<file path="src/rtl/imem_loader_pkg.sv">
// Shared definitions for the boot-time instruction-memory loader.
package imem_loader_pkg;

  // Loader phases, in the order a well-formed frame walks through them.
  typedef enum logic [2:0] {
    ST_HDR_LO = 3'd0,
    ST_HDR_HI = 3'd1,
    ST_DATA   = 3'd2,
    ST_CHECK  = 3'd3,
    ST_DONE   = 3'd4,
    ST_ERROR  = 3'd5
  } state_e;

  // Frame header is a 16-bit little-endian word count.
  localparam int HDR_BYTES      = 2;
  // Instructions are 32 bits, assembled least-significant byte first.
  localparam int BYTES_PER_WORD = 4;

  // Byte address of instruction word 'idx' relative to 'base', in 64-bit arithmetic.
  function automatic logic [63:0] word_byte_addr(input logic [63:0] base,
                                                 input logic [15:0] idx);
    return base + {46'd0, idx, 2'b00};
  endfunction

endpackage

</file>
<file path="src/rtl/imem_loader_word_assembler.sv">
// Collects stream bytes into little-endian 32-bit words and pulses word_valid
// for one cycle after the edge that accepted the last byte of a word.
module word_assembler
  import imem_loader_pkg::*;
(
  input  logic        clk,
  input  logic        reset,      // asynchronous, active-low
  input  logic        clear,      // drop any partial word and restart at byte 0
  input  logic        push,       // byte_in is consumed on this edge
  input  logic [7:0]  byte_in,
  output logic        last_byte,  // the next pushed byte completes a word
  output logic        word_valid,
  output logic [31:0] word_data
);

  localparam logic [1:0] LAST_IDX = 2'(BYTES_PER_WORD - 1);

  logic [1:0]  cnt_q, cnt_d;
  logic [23:0] shift_q, shift_d;
  logic        valid_q, valid_d;
  logic [31:0] word_q, word_d;

  // Shift bytes in from the top so the first byte ends up in bits [7:0].
  always_comb begin
    cnt_d   = cnt_q;
    shift_d = shift_q;
    valid_d = 1'b0;
    word_d  = word_q;
    if (clear) begin
      cnt_d   = 2'd0;
      shift_d = 24'd0;
    end else if (push) begin
      if (cnt_q == LAST_IDX) begin
        word_d  = {byte_in, shift_q};
        valid_d = 1'b1;
        cnt_d   = 2'd0;
      end else begin
        shift_d = {byte_in, shift_q[23:8]};
        cnt_d   = cnt_q + 2'd1;
      end
    end
  end

  // Assembly registers; the completed word is held until the next one replaces it.
  always_ff @(posedge clk or negedge reset) begin
    if (!reset) begin
      cnt_q   <= 2'd0;
      shift_q <= 24'd0;
      valid_q <= 1'b0;
      word_q  <= 32'd0;
    end else begin
      cnt_q   <= cnt_d;
      shift_q <= shift_d;
      valid_q <= valid_d;
      word_q  <= word_d;
    end
  end

  assign last_byte  = (cnt_q == LAST_IDX);
  assign word_valid = valid_q;
  assign word_data  = word_q;

endmodule

</file>
<file path="src/rtl/imem_loader.sv">
// Boot loader: parses a framed byte stream (count, payload, XOR check), writes
// each 32-bit instruction to consecutive word addresses and holds the core in
// reset until a complete image with a matching checksum is in memory.
//
// Stream handshake: a byte moves on a rising clock edge exactly when in_valid
// and in_ready are both high; in_valid with in_ready low leaves the byte with
// the sender, and in_ready depends only on the current state.
module imem_loader
  import imem_loader_pkg::*;
#(
  parameter int          MAX_WORDS = 256,
  parameter logic [63:0] BASE_ADDR = 64'h0
) (
  input  logic        clk,
  input  logic        reset,        // asynchronous, active-low
  input  logic        in_valid,
  input  logic [7:0]  in_data,
  output logic        in_ready,
  input  logic        reload,
  output logic        imem_we,
  output logic [63:0] imem_addr,
  output logic [31:0] imem_wdata,
  output logic        cpu_reset,
  output logic        done,
  output logic        error,
  output logic [15:0] words_loaded,
  output logic [2:0]  dbg_state
);

  state_e      state_q, state_d;
  logic [7:0]  count_lo_q, count_lo_d;
  logic [15:0] count_q, count_d;
  logic [15:0] word_idx_q, word_idx_d;
  logic [7:0]  chk_q, chk_d;
  logic [63:0] addr_q, addr_d;

  logic        xfer;
  logic [15:0] hdr_count;
  logic        asm_clear;
  logic        asm_push;
  logic        asm_last;
  logic        asm_word_valid;
  logic [31:0] asm_word_data;

  assign xfer      = in_valid && in_ready;
  assign hdr_count = {in_data, count_lo_q};

  // Frame parser: next state plus checksum, word index and address updates.
  always_comb begin
    state_d    = state_q;
    count_lo_d = count_lo_q;
    count_d    = count_q;
    word_idx_d = word_idx_q;
    chk_d      = chk_q;
    addr_d     = addr_q;
    asm_clear  = 1'b0;
    asm_push   = 1'b0;
    unique case (state_q)
      ST_HDR_LO: begin
        if (xfer) begin
          count_lo_d = in_data;
          state_d    = ST_HDR_HI;
        end
      end
      ST_HDR_HI: begin
        if (xfer) begin
          // Empty images and images larger than the memory are rejected outright.
          if (hdr_count == 16'd0 || {16'd0, hdr_count} > MAX_WORDS) begin
            state_d = ST_ERROR;
          end else begin
            count_d    = hdr_count;
            word_idx_d = 16'd0;
            chk_d      = 8'd0;
            asm_clear  = 1'b1;
            state_d    = ST_DATA;
          end
        end
      end
      ST_DATA: begin
        if (xfer) begin
          asm_push = 1'b1;
          chk_d    = chk_q ^ in_data;
          if (asm_last) begin
            // Address is registered alongside the assembled word so both
            // are valid in the single imem_we cycle.
            addr_d     = word_byte_addr(BASE_ADDR, word_idx_q);
            word_idx_d = word_idx_q + 16'd1;
            if (word_idx_q == count_q - 16'd1) begin
              state_d = ST_CHECK;
            end
          end
        end
      end
      ST_CHECK: begin
        if (xfer) begin
          state_d = (in_data == chk_q) ? ST_DONE : ST_ERROR;
        end
      end
      ST_DONE: begin
        if (reload) begin
          state_d = ST_HDR_LO;
        end
      end
      ST_ERROR: begin
        state_d = ST_ERROR;
      end
      default: begin
        state_d = ST_HDR_LO;
      end
    endcase
  end

  // Parser state and bookkeeping registers.
  always_ff @(posedge clk or negedge reset) begin
    if (!reset) begin
      state_q    <= ST_HDR_LO;
      count_lo_q <= 8'd0;
      count_q    <= 16'd0;
      word_idx_q <= 16'd0;
      chk_q      <= 8'd0;
      addr_q     <= BASE_ADDR;
    end else begin
      state_q    <= state_d;
      count_lo_q <= count_lo_d;
      count_q    <= count_d;
      word_idx_q <= word_idx_d;
      chk_q      <= chk_d;
      addr_q     <= addr_d;
    end
  end

  word_assembler u_word_assembler (
    .clk        (clk),
    .reset      (reset),
    .clear      (asm_clear),
    .push       (asm_push),
    .byte_in    (in_data),
    .last_byte  (asm_last),
    .word_valid (asm_word_valid),
    .word_data  (asm_word_data)
  );

  // Only the loading phases take bytes; the core runs only from a verified image.
  assign in_ready     = (state_q == ST_HDR_LO) || (state_q == ST_HDR_HI) ||
                        (state_q == ST_DATA)   || (state_q == ST_CHECK);
  assign cpu_reset    = (state_q != ST_DONE);
  assign done         = (state_q == ST_DONE);
  assign error        = (state_q == ST_ERROR);
  assign imem_we      = asm_word_valid;
  assign imem_wdata   = asm_word_data;
  assign imem_addr    = addr_q;
  // The word index doubles as the count of words written in this load.
  assign words_loaded = word_idx_q;
  assign dbg_state    = state_q;

endmodule

</file>
<file path="config.mk">
export PLATFORM = ihp-sg13g2
export DESIGN_NAME = imem_loader
export DESIGN_NICKNAME = d
export VERILOG_FILES = /design/src/rtl/imem_loader_pkg.sv /design/src/rtl/imem_loader_word_assembler.sv /design/src/rtl/imem_loader.sv
export SDC_FILE = /design/constraint.sdc
export NUM_CORES = 1
export LEC_CHECK = 0
export BUFFER_PORTS_ARGS = -buffer_cell sg13g2_buf_2
export CAP_MARGIN = 5
export CORE_MARGIN = 30
export CORE_UTILIZATION = 50
export DETAILED_ROUTE_END_ITERATION = 10
export PLACE_DENSITY = 0.81
export SYNTH_ARGS = -nofsm -noshare
export SYNTH_HDL_FRONTEND = slang
export SYNTH_SLANG_ARGS = --single-unit
</file>
<file path="constraint.sdc">
create_clock -name clk -period 1.3 [get_ports clk]
set_input_delay 0.26 -clock clk [delete_from_list [all_inputs] [get_ports clk]]
set_output_delay 0.26 -clock clk [all_outputs]
set_load 0.02 [all_outputs]
</file>
======== Yosys cells after proc, flatten, opt, wreduce, memory -nomap -nowiden ========
Cells that the tools add are included.
word-level totals
  flip-flop bits (word level) ............. 126
  logic and storage cells ................. 85
operators by class
  add/sub/neg operators ................... 3
  magnitude comparators ................... 1
  eq/ne operators ......................... 18
  muxes and demuxes ....................... 33
  bitwise operators ....................... 3
  reduce and logical (&&, ||, !) cells .... 17
operators with widths
  kind                                                                              number
  24-bit 2-to-1 mux                                                                 3
  16-bit 2-to-1 mux                                                                 4
  16-bit one-hot mux with 2 select lines                                            1
  3-bit 2-to-1 mux                                                                  8
  8-bit 2-to-1 mux                                                                  3
  2-bit inequality test, second input constant                                      9
  3-bit one-hot mux with 6 select lines                                             1
  16-bit by 1-bit adder with 16-bit output, second input constant                   1
  16-bit equality test                                                              1
  16-bit by 9-bit greater-than comparator with 1-bit output, second input constant  1
  16-bit zero test                                                                  1
  8-bit one-hot mux with 2 select lines                                             1
  16-bit by 1-bit subtractor with 16-bit output, second input constant              1
  1-bit 2-to-1 mux                                                                  9
  3-bit AND reduction                                                               3
  8-bit equality test                                                               1
  8-bit bitwise XOR                                                                 1
  7-bit AND reduction                                                               1
  3-bit by 2-bit equality test with 1-bit output, second input constant             2
  3-bit equality test, second input constant                                        2
  2-bit 2-to-1 mux                                                                  3
  5-bit AND reduction                                                               1
  1-bit logical OR                                                                  4
  2-bit AND reduction                                                               2
  other kinds (9)                                                                   11

======== Longest topological paths before layout ========
Gate-level depths: netlist of the first run.
  depth in word-level cells ............... 9
  gate-level depth with buffers ........... 9
  depth with buffers taken out ............ 6

======== Cells and area by module ========
Synthesis of the first run repeated with hierarchy kept, for this count alone.
second synthesis, totals
  cell total of the unflattened synthesis .. 574
  area total of the unflattened synthesis .. 11216.5 um^2
by module, submodules not included
  module          instances  cells each  area each (um^2)
  imem_loader     1          408         6782.2
  word_assembler  1          166         4434.4

======== Worst setup path before layout of the first run ========
OpenSTA, ideal clock, no wires.
  path kind ............................... reg2reg
  start ................................... reg word_idx_q[0] (netlist: words_loaded[0])
  end ..................................... reg word_idx_q[13] (netlist: words_loaded[13])
  arrival ................................. 1176 ps
  required time ........................... 1173 ps
  setup slack ............................. -3 ps
  stages on the path, launching flop included .. 10
  path buffers ............................ 3
  period minus slack after synthesis ...... 1303 ps
  path through ............................ dfrbpq_1 > buf_2 > and4_1 > buf_4 > and4_1 > and2_1 > buf_2 > a21oi_1 > o21ai_1 > o21ai_1
on the way
  longest elaborated chain between the ends .. 4
ends and longest elaborated chain
  what                                      RTL line            source
  from (decl)                               imem_loader.sv:33   logic [15:0] word_idx_q, word_idx_d;
  from (signal assigned)                    imem_loader.sv:126  word_idx_q <= word_idx_d;
  16-bit by 1-bit adder with 16-bit output  imem_loader.sv:87   word_idx_d = word_idx_q + 16'd1;
  16-bit 2-to-1 mux                         imem_loader.sv:83   if (asm_last) begin
  16-bit 2-to-1 mux                         imem_loader.sv:80   if (xfer) begin
  16-bit one-hot mux with 2 select lines    imem_loader.sv:58   unique case (state_q)
No other way between the ends. The select of a mux whose other input is x is not followed.
A chain may end at the register's enable or synchronous reset.

======== Final worst setup path of the first run ========
  start ................................... reg count_lo_q[0]
  end ..................................... reg word_idx_q[2] (netlist: words_loaded[2])
on the way
  longest elaborated chain between the ends .. 4
  elaborated cells between the ends (all ways) .. 5
  those cells by class .................... order compare: 1; eq/ne: 1; reduce/logical: 3
ends and longest elaborated chain
  what                                                                                                  RTL line            source
  from (decl)                                                                                           imem_loader.sv:31   logic [7:0] count_lo_q, count_lo_d;
  from (signal assigned)                                                                                imem_loader.sv:124  count_lo_q <= count_lo_d;
  16-bit by 9-bit greater-than comparator with 1-bit output / 16-bit zero test (equally long branches)  imem_loader.sv:68   if (hdr_count == 16'd0 || {16'd0, hdr_count} > MAX_WORDS) begin
  1-bit logical OR (*)                                                                                  imem_loader.sv:68
  2-bit inequality test (no line) (*)                                                                   --
  5-bit AND reduction (no line) (*)                                                                     --
Every way passes the cells marked *; elsewhere a longest branch is shown, timed or not.

==> results of run 1 <==
==> cell families (layout without fill, tap and decap cells) <==
group	count (synthesis)	count (layout)
AND/OR/NAND/NOR	177	177
flip-flops	126	126
buffers and inverters	111	268
AO/OA/AOI/OAI	94	94
multiplexers	72	72
XOR/XNOR	25	25
other	1	48
==> registers in the layout, summed over array words and instances (netlist names) <==
signal,flops
words_loaded,16
chk_q,8
imem_addr,16
count_q,16
u_word_assembler.word_data,32
u_word_assembler.shift_q,24
dbg_state,3
count_lo_q,8
u_word_assembler.cnt_q,2
u_word_assembler.word_valid,1
==> what timing repair did <==
item                       4_1_cts  5_1_grt
setup buffers                    6        5
pin swaps                       15       13
setup endpoints to repair       93       97
resized for setup               27       19
==> metal layers <==
layer,routed length (microns),track usage (%)
Metal2,13200,18.3
Metal3,10600,11.2
Metal4,811,0.0977
Metal5,0,0
==> critical path, cell delays in order, from the launching register on <==
cell,delay (ps)
dfrbpq_2,180
nor4_2,200
a21oi_2,110
nor4_2,210
buf_1,130
a21oi_2,100
buf_4,120
o21ai_1,120
o21ai_1,80
==> cells in the final DEF (no fill, tap or decap), types with 2 or more instances in the layout <==
master and count:
dfrbpq_1 124, buf_8 43, xor2_1 17, tielo 48, a221oi_1 3, nand2_1 41
nand4_1 5, nor3_1 8, mux2_1 71, nor2b_1 7, nand3_1 10, nand2b_1 12
and2_1 15, a21oi_1 17, nand3b_1 6, buf_1 76, or3_1 3, nor2_1 31
a21oi_2 3, or2_1 2, a22oi_1 3, nor4_1 6, inv_1 12, nand2_2 12
dfrbpq_2 2, buf_2 109, buf_16 17, o21ai_1 66, and3_1 4, a21o_1 2
nor4_2 6, and4_1 4, xnor2_1 8, nor2_2 2, buf_4 10
==> path summary, 6_finish.rpt <==
path                       slack (ps)                                    start  cells past startpoint                                       to
max                               -70                count_lo_q[0]$_DFFE_PN0P_                      8              words_loaded[2]$_DFFE_PN0P_
max in group asynchronous         700                                    reset                      3                 imem_addr[7]$_DFFE_PN0P_
min in group asynchronous         240                                    reset                      2                 dbg_state[0]$_DFFE_PN0P_
min reg2reg                       290  u_word_assembler.shift_q[6]$_DFFE_PN0P_                      2  u_word_assembler.shift_q[6]$_DFFE_PN0P_
max reg2reg                       -70                count_lo_q[0]$_DFFE_PN0P_                      8              words_loaded[2]$_DFFE_PN0P_
min                               160                                   reload                      4                 dbg_state[2]$_DFFE_PN0P_
==> through the flow <==
stage                     area, sq um  TNS (ps)  std cells  power, W
final                           14300     -1120        810    0.0109
after global routing            14300     -4030        810    0.0111
after CTS                       14200      -543        805    0.0109
after detailed placement        12500    -16620        749   0.00577
after global placement          12500    -12900        749   0.00575
after floorplan                 11700         0        653   0.00562
==> power by group through the flow <==
stage | registers [W] | logic, W | clock network [W]
detailed placement | 0.00541 | 0.000364 | 0
global route | 0.00537 | 0.000426 | 0.00530
floorplan | 0.00541 | 0.000211 | 0
finish | 0.00537 | 0.000391 | 0.00510
CTS | 0.00537 | 0.000372 | 0.00511
global placement | 0.00540 | 0.000350 | 0
==> area by class of cell <==
cell class | count | share of cell area (%)
Sequential cell | 126 | 43.1
Multi-Input combinational cell | 368 | 29.7
Timing Repair Buffer | 206 | 13.7
Clock buffer | 49 | 10.5
Tie cell | 48 | 2.43
Inverter | 11 | 0.431
Clock inverter | 2 | 0.0760
==> flow_metrics.py, run 1 <==
metrics = {
    "clock_network": {
        "cts_tree": "done",
        "root_buffer": "buf_8",
        "clock_latency_ps": 370,
        "cts_sinks": 126,
        "hold_buffers": 0,
        "clkTransAtPathRegs_ps": 20,
        "htree_levels": 5,
        "clockBufferDepth": 3,
        "numCtsBuffers": 49,
    },
    "sta": {
        "drv_fanout": 1,
        "setup_slack_ps": -70.2,
        "slew_viol_final": 0,
        "worst_pin_slew_ps": 250,
        "skew_ps": 6.08,
        "final.period_utilization_pct": 105,
        "finalSetupViolations": 38,
        "timing.slew.headroom_pct": 90.0,
        "finalHoldViolCount": 0,
        "clock.fmax_mhz": 730,
        "fin_crit_ps": 1370,
        "holdWs_ps": 160,
        "rsz0062_at_grt": "yes",
    },
    "detailed_routing": {
        "drc": 0,
        "vias": 4911,
        "antenna_left": 0,
        "wl_per_cell_microns": 30.4,
        "route.final.wire_length_mm": 24.6,
        "vias_per_cell": 6.06,
        "dr.pass1.iters": 4,
        "drt_iter0_markers": 271,
    },
    "floorplan": {
        "start_util_pct": 51.3,
        "core_sq_um": 22100,
        "die_h_microns": 210,
        "num_rows": 39,
        "die_w_microns": 210,
        "tap_cells": 0,
        "ioPinCount": 132,
        "die-area_sq_um": 44300,
    },
    "power": {
        "power_frac_comb_pct": 3.6,
        "p_per_area_nw_per_um2": 758,
        "p_int_w": 0.00912,
        "peakVddDrop_mv": 9.69,
        "swShare_pct": 16.0,
        "p_switching_w": 0.00174,
        "p_seq_share_pct": 49.5,
        "clkPwrFrac_pct": 46.9,
        "p_leak_nw": 619,
    },
    "grt": {
        "grt_usage_pct": 7.22,
        "grt_overflow": 0,
        "grt_pass1_vias": 4957,
        "antenna_found_initial": 0,
        "grt_pass1_wl_mm": 36.9,
        "grt_max_degree": 17,
    },
    "synth": {
        "syn_area_sq_um": 11300,
        "yosysUniqueCellTypes": 33,
        "synthMuxAreaShare_pct": 11.6,
        "synthTopCellsByArea": "dfrbpq_1 55%, mux2_1 11%, o21ai_1 5.3%",
        "yosysTopAreaCellShare_pct": 54.5,
        "ys_top_cells_by_count": "126 x dfrbpq_1, 71 x mux2_1, 66 x o21ai_1, 63 x buf_1, 53 x nand2_1",
        "synth-main-ff-cell": "dfrbpq_1",
        "synth-xor-area-share_pct": 3.21,
        "yosysSeqAreaShare_pct": 54.5,
        "postSynthCellCount": 606,
        "syn_avg_cell_area_sq_um": 18.7,
        "synth_compound_area_share_pct": 7.84,
        "synthSimpleGateAreaFrac_pct": 14.2,
        "netlist.top_cell.by_area": "dfrbpq_1",
        "synth.most_common_cell": "dfrbpq_1",
        "synth_comb_area_leader": "simple AND/OR/NAND/NOR gates",
        "ys_warn_count": 1,
        "ys_ff_latch": 126,
    },
    "worst_setup_path": {
        "cp.required_ps": 1540,
        "cp_max_fo": 7,
        "startpoint_type": "flip-flop",
        "worst_setup_path_end_kind": "flip-flop",
        "critPathArrivalTime_ps": 1610,
        "worstSetupPathType": "flip-flop to flip-flop",
    },
    "placed_design": {
        "dpl_worst_slack_ps": -285,
        "place.gp.congestion": 0.558,
        "dp_hpwl_mm": 18.8,
        "io_buffers": 83,
    },
    "finish": {
        "drive_gt1_share_pct": 25.8,
        "multiInputGateArea_sq_um": 4250,
        "n_antenna_cell": 0,
        "fillers": 954,
        "seqCellArea_sq_um": 6180,
        "syn_to_final_growth_pct": 26.6,
        "fin_nets": 822,
        "fin_util_pct": 64.9,
    },
    "outcome": {
        "violations": "max-fanout violations, negative setup slack",
        "outcome": "finished, violations left",
    },
    "run": {
        "drv_cap": 0,
    },
    "min_path": {
        "hold_class": "primary input to flip-flop",
    },
}
Note: power is estimated with default switching activity, not from simulation.
==> inputs of run 2 (changes only) <==
Settings changed: SETUP_SLACK_MARGIN set to 0.4.
==> flow_metrics.py, run 2 (synthesis results as in run 1) <==
metrics = {
    "worst_setup_path": {
        "cp.required_ps": 1510,
        "cp_num_buf_inv": 4,
        "path_cells": "nor4_2 -> buf_1 -> and3_1 -> nor4_2 -> o21ai_1 -> buf_4 -> buf_16 -> buf_16 -> nand2_2 -> o21ai_1",
        "worstSetupPathType": "flip-flop to flip-flop",
        "startpoint_type": "flip-flop",
        "critPathArrivalTime_ps": 1660,
        "worst_setup_path_end_kind": "flip-flop",
        "slowest_delay_ps": 190,
        "crit_family": "simple AND/OR/NAND/NOR gates",
        "cp_slowest_cell": "nor4_2",
        "cp_max_fo": 8,
    },
    "run": {
        "drv_cap": 0,
    },
    "finish": {
        "seqCellArea_sq_um": 6300,
        "fin_nets": 922,
        "largest_reg_flops": 32,
        "drive_gt1_share_pct": 38.3,
        "syn_to_final_growth_pct": 58.2,
        "fillers": 632,
        "final_common_cell": "buf_1",
        "multiInputGateArea_sq_um": 4370,
        "fin_util_pct": 81.1,
        "final_cell_mix": "140 x buf_1, 123 x buf_8, 72 x dfrbpq_2",
        "n_antenna_cell": 0,
    },
    "floorplan": {
        "die_w_microns": 210,
        "num_rows": 39,
        "die-area_sq_um": 44300,
        "start_util_pct": 51.3,
        "core_sq_um": 22100,
        "die_h_microns": 210,
        "tap_cells": 0,
        "ioPinCount": 132,
    },
    "detailed_routing": {
        "route.final.wire_length_mm": 34.6,
        "antenna_left": 0,
        "dr.pass1.iters": 5,
        "wl_per_cell_microns": 37.9,
        "drt_iter0_markers": 536,
        "drc": 0,
        "vias_per_cell": 6.68,
        "vias": 6097,
    },
    "sta": {
        "fin_crit_ps": 1460,
        "finalHoldViolCount": 0,
        "holdWs_ps": 192,
        "finalSetupViolations": 68,
        "clock.fmax_mhz": 686,
        "drv_fanout": 1,
        "skew_ps": 8.18,
        "worst_pin_slew_ps": 284,
        "slew_viol_final": 0,
        "final.period_utilization_pct": 112,
        "setup_slack_ps": -159,
        "timing.slew.headroom_pct": 88.7,
        "rsz0062_at_grt": "yes",
    },
    "clock_network": {
        "hold_buffers": 0,
        "root_buffer": "buf_8",
        "numCtsBuffers": 49,
        "htree_levels": 5,
        "clkTransAtPathRegs_ps": 20,
        "clock_latency_ps": 370,
        "cts_sinks": 126,
        "cts_tree": "done",
        "clockBufferDepth": 3,
    },
    "min_path": {
        "hold_class": "primary input to async pin",
    },
    "placed_design": {
        "dp_hpwl_mm": 18.8,
        "place.gp.congestion": 0.564,
        "io_buffers": 83,
    },
    "power": {
        "peakVddDrop_mv": 5.65,
        "p_leak_nw": 516,
        "p_per_area_nw_per_um2": 622,
    },
    "outcome": {
        "outcome": "finished, violations left",
        "violations": "max-fanout violations, negative setup slack",
    },
    "grt": {
        "grt_pass1_wl_mm": 47.3,
        "grt_pass1_vias": 5791,
        "grt_max_degree": 17,
        "grt_overflow": 0,
        "grt_usage_pct": 9.56,
        "antenna_found_initial": 0,
    },
}
## run 2: cell types whose count changed in the layout (fill, tap and decap cells not counted), moves of 3 or more
cell,change
nand2_1,-21
buf_4,-3
dfrbpq_2,+70
dfrbpq_1,-70
buf_2,-75
nor2_2,+6
buf_1,+64
buf_16,+37
nor2_1,-6
buf_8,+80
nand2_2,+21
## run 2: area by class of cell
type                    instances  share of cell area [%]
multi-input cells             368                    24.4
flip-flops and latches        126                    35.2
clock buffers                  52                    8.53
inverters                      11                   0.487
repair buffers                306                    29.3
tie cells                      48                    1.95
clock inverters                 2                  0.0608
## run 2: power breakdown
part / internal (W) / switching [W]
logic: 0.000201 / 0.000296
clock network: 0.00367 / 0.00158
registers: 0.00535 / 0.0000396
total: 0.00923 / 0.00191
## run 2: path summary, 6_finish.rpt
kind                                                    startpoint  slack (ps)  cells after the start                                       end
max in group asynchronous                                    reset         520                      5  u_word_assembler.shift_q[16]$_DFFE_PN0P_
max reg2reg                              count_lo_q[6]$_DFFE_PN0P_        -160                     10   u_word_assembler.shift_q[0]$_DFFE_PN0P_
max                                      count_lo_q[6]$_DFFE_PN0P_        -160                     10   u_word_assembler.shift_q[0]$_DFFE_PN0P_
min in group clk                                            reload         200                      4                  dbg_state[2]$_DFFE_PN0P_
min                                                          reset         190                      1   u_word_assembler.shift_q[2]$_DFFE_PN0P_
min reg2reg                u_word_assembler.shift_q[7]$_DFFE_PN0P_         300                      2   u_word_assembler.shift_q[7]$_DFFE_PN0P_
## run 2: per-stage QoR
step	instance area (sq um)	power [W]	setup TNS [ps]	setup WS, ps	std cells
floorplan	12100	0.00565	0	35.3	653
CTS	17500	0.0110	-169	-25.8	887
finish	17900	0.0111	-6070	-159	913
global route	17900	0.0114	-10700	-255	913
global placement	12700	0.00576	-5460	-136	750
detailed placement	12700	0.00578	-6790	-180	751
## run 2: what timing repair did
action	CTS	global route
pin swaps	37	17
gates resized for setup	298	19
endpoints found under the setup margin	198	198
setup buffers	82	26
## run 2: worst reg2reg max path, stage delays in order (launching register included)
cell and delay (ps):
dfrbpq_2 180, nor4_2 190, buf_1 120, and3_1 160
nor4_2 70, o21ai_1 110, buf_4 160, buf_16 100
buf_16 80, nand2_2 50, o21ai_1 70
## run 2: per-layer routing
metal	share of wire, %	track usage (%)	vias to the layer above	routed length [microns]
Metal1	-	-	2684	-
Metal2	54	26.2	3024	18700
Metal3	38	13.1	380	13200
Metal4	7.6	0.420	9	2630
Metal5	0.20	0	-	70
==> inputs of run 3 (changes only) <==
Settings changed: RECOVER_POWER set to 50.
==> flow_metrics.py, run 3 (synthesis results as in run 1) <==
metrics = {
    "worst_setup_path": {
        "cp.required_ps": 1510,
        "critPathArrivalTime_ps": 1670,
        "cp_slowest_cell": "dfrbpq_2",
        "slowest_delay_ps": 190,
        "worstSetupPathType": "flip-flop to flip-flop",
        "cp_max_fo": 8,
        "startpoint_type": "flip-flop",
        "cp_num_buf_inv": 4,
        "crit_family": "simple AND/OR/NAND/NOR gates",
        "path_cells": "nor4_2 -> buf_1 -> and3_1 -> nor4_2 -> o21ai_1 -> buf_4 -> buf_16 -> buf_16 -> nand2_2 -> o21ai_1",
        "worst_setup_path_end_kind": "flip-flop",
    },
    "floorplan": {
        "die_w_microns": 210,
        "tap_cells": 0,
        "die_h_microns": 210,
        "num_rows": 39,
        "start_util_pct": 51.3,
        "die-area_sq_um": 44300,
        "core_sq_um": 22100,
        "ioPinCount": 132,
    },
    "finish": {
        "n_antenna_cell": 0,
        "final_common_cell": "buf_1",
        "largest_reg_flops": 32,
        "fillers": 641,
        "final_cell_mix": "152 x buf_1, 120 x buf_8, 71 x mux2_1, 71 x dfrbpq_2, 66 x o21ai_1",
        "fin_nets": 922,
        "syn_to_final_growth_pct": 57.5,
        "drive_gt1_share_pct": 36.9,
        "design_area_sq_um": 17800,
        "finalNonFillerCells": 913,
    },
    "power": {
        "power_frac_comb_pct": 4.4,
        "p_leak_nw": 518,
        "p_per_area_nw_per_um2": 623,
        "p_switching_w": 0.00190,
        "p_seq_share_pct": 48.5,
        "p_int_w": 0.00921,
        "clkPwrFrac_pct": 47.1,
        "peakVddDrop_mv": 5.66,
        "swShare_pct": 17.1,
    },
    "detailed_routing": {
        "drc": 0,
        "vias": 6071,
        "drt_iter0_markers": 501,
        "vias_per_cell": 6.65,
        "wl_per_cell_microns": 37.9,
        "dr.pass1.iters": 5,
        "antenna_left": 0,
        "route.final.wire_length_mm": 34.6,
    },
    "clock_network": {
        "cts_sinks": 126,
        "htree_levels": 5,
        "root_buffer": "buf_8",
        "hold_buffers": 0,
        "clockBufferDepth": 3,
        "cts_tree": "done",
        "clkTransAtPathRegs_ps": 20,
        "clock_latency_ps": 370,
        "numCtsBuffers": 49,
    },
    "grt": {
        "grt_max_degree": 17,
        "grt_pass1_vias": 5791,
        "grt_overflow": 0,
        "antenna_found_initial": 0,
        "grt_pass1_wl_mm": 47.3,
        "grt_usage_pct": 9.56,
    },
    "placed_design": {
        "dp_hpwl_mm": 18.8,
        "io_buffers": 83,
        "place.gp.congestion": 0.564,
        "dpl_cell_area_sq_um": 12700,
        "dp_cells": 751,
        "dpl_worst_slack_ps": -180,
    },
    "sta": {
        "timing.slew.headroom_pct": 88.4,
        "finalSetupViolations": 67,
        "slew_viol_final": 0,
        "worst_pin_slew_ps": 292,
        "fin_crit_ps": 1460,
        "finalSetupTns_ps": -5900,
        "rsz0062_at_grt": "yes",
        "holdWs_ps": 191,
        "drv_fanout": 1,
        "clock.fmax_mhz": 685,
        "skew_ps": 8.23,
        "final.period_utilization_pct": 112,
        "finalHoldViolCount": 0,
        "setup_slack_ps": -161,
    },
    "outcome": {
        "outcome": "finished, violations left",
        "violations": "max-fanout violations, negative setup slack",
    },
    "min_path": {
        "hold_class": "primary input to flip-flop",
    },
    "run": {
        "drv_cap": 0,
    },
}
run 3: cell count changes in the layout (fill, tap and decap cells not counted):
cell | previous run | this run
buf_8 | 123 | 120
buf_4 | 7 | 6
buf_2 | 34 | 26
dfrbpq_2 | 72 | 71
dfrbpq_1 | 54 | 55
buf_1 | 140 | 152
run 3: path summary, 6_finish.rpt:
check                                                              from                                         end  slack, ps  depth (start not counted)
worst max register to register                count_lo_q[6]$_DFFE_PN0P_     u_word_assembler.shift_q[0]$_DFFE_PN0P_       -160                         10
max in group asynchronous                                         reset  u_word_assembler.word_data[29]$_DFFE_PN0P_        210                          4
worst max-delay path                          count_lo_q[6]$_DFFE_PN0P_     u_word_assembler.shift_q[0]$_DFFE_PN0P_       -160                         10
worst min-delay path                                             reload                    dbg_state[2]$_DFFE_PN0P_        190                          4
worst min register to register  u_word_assembler.shift_q[7]$_DFFE_PN0P_     u_word_assembler.shift_q[7]$_DFFE_PN0P_        300                          2
min in group asynchronous                                         reset     u_word_assembler.shift_q[2]$_DFFE_PN0P_        280                          1
run 3: worst min-delay path: cells and delay by family:
family	cells	cell delay [ps]
buffers and inverters	2	90
AOI/OAI and AO/OA	2	140
run 3: what timing repair did:
item | 4_1_cts | 5_1_grt
setup endpoints to repair | 198 | 198
resized for setup | 298 | 19
setup buffers | 82 | 26
pin swaps | 37 | 17
run 3: per-layer routing:
metal	wire length (microns)	track usage [%]	vias up
Metal5	5	0	-
Metal4	2780	0.420	4
Metal3	13300	13.1	377
Metal2	18600	26.2	3005
Metal1	-	-	2685
run 3: cell type report:
type,instances,area (sq um),share of cell area (%)
Timing Repair Buffer,306,5180,29.1
Multi-Input combinational cell,368,4370,24.5
Clock inverter,2,10.9,0.0611
Tie cell,48,348,1.95
Inverter,11,87.1,0.489
Clock buffer,52,1530,8.56
Sequential cell,126,6300,35.3
run 3: per-stage QoR:
stage | power [W] | util [%]
floorplan | 0.00565 | -
global placement | 0.00576 | 57.5
detailed placement | 0.00578 | 57.5
CTS | 0.0110 | 79.4
global route | 0.0113 | 80.7
finish | 0.0111 | 80.7
run 3: power groups by stage:
stage                     combinational [W]  sequential (W)  clock, W
after floorplan                    0.000235         0.00542         0
after global placement             0.000358         0.00541         0
after detailed placement           0.000371         0.00541         0
after CTS                          0.000452         0.00539   0.00518
after global routing               0.000518         0.00539   0.00544
final                              0.000486         0.00539   0.00524
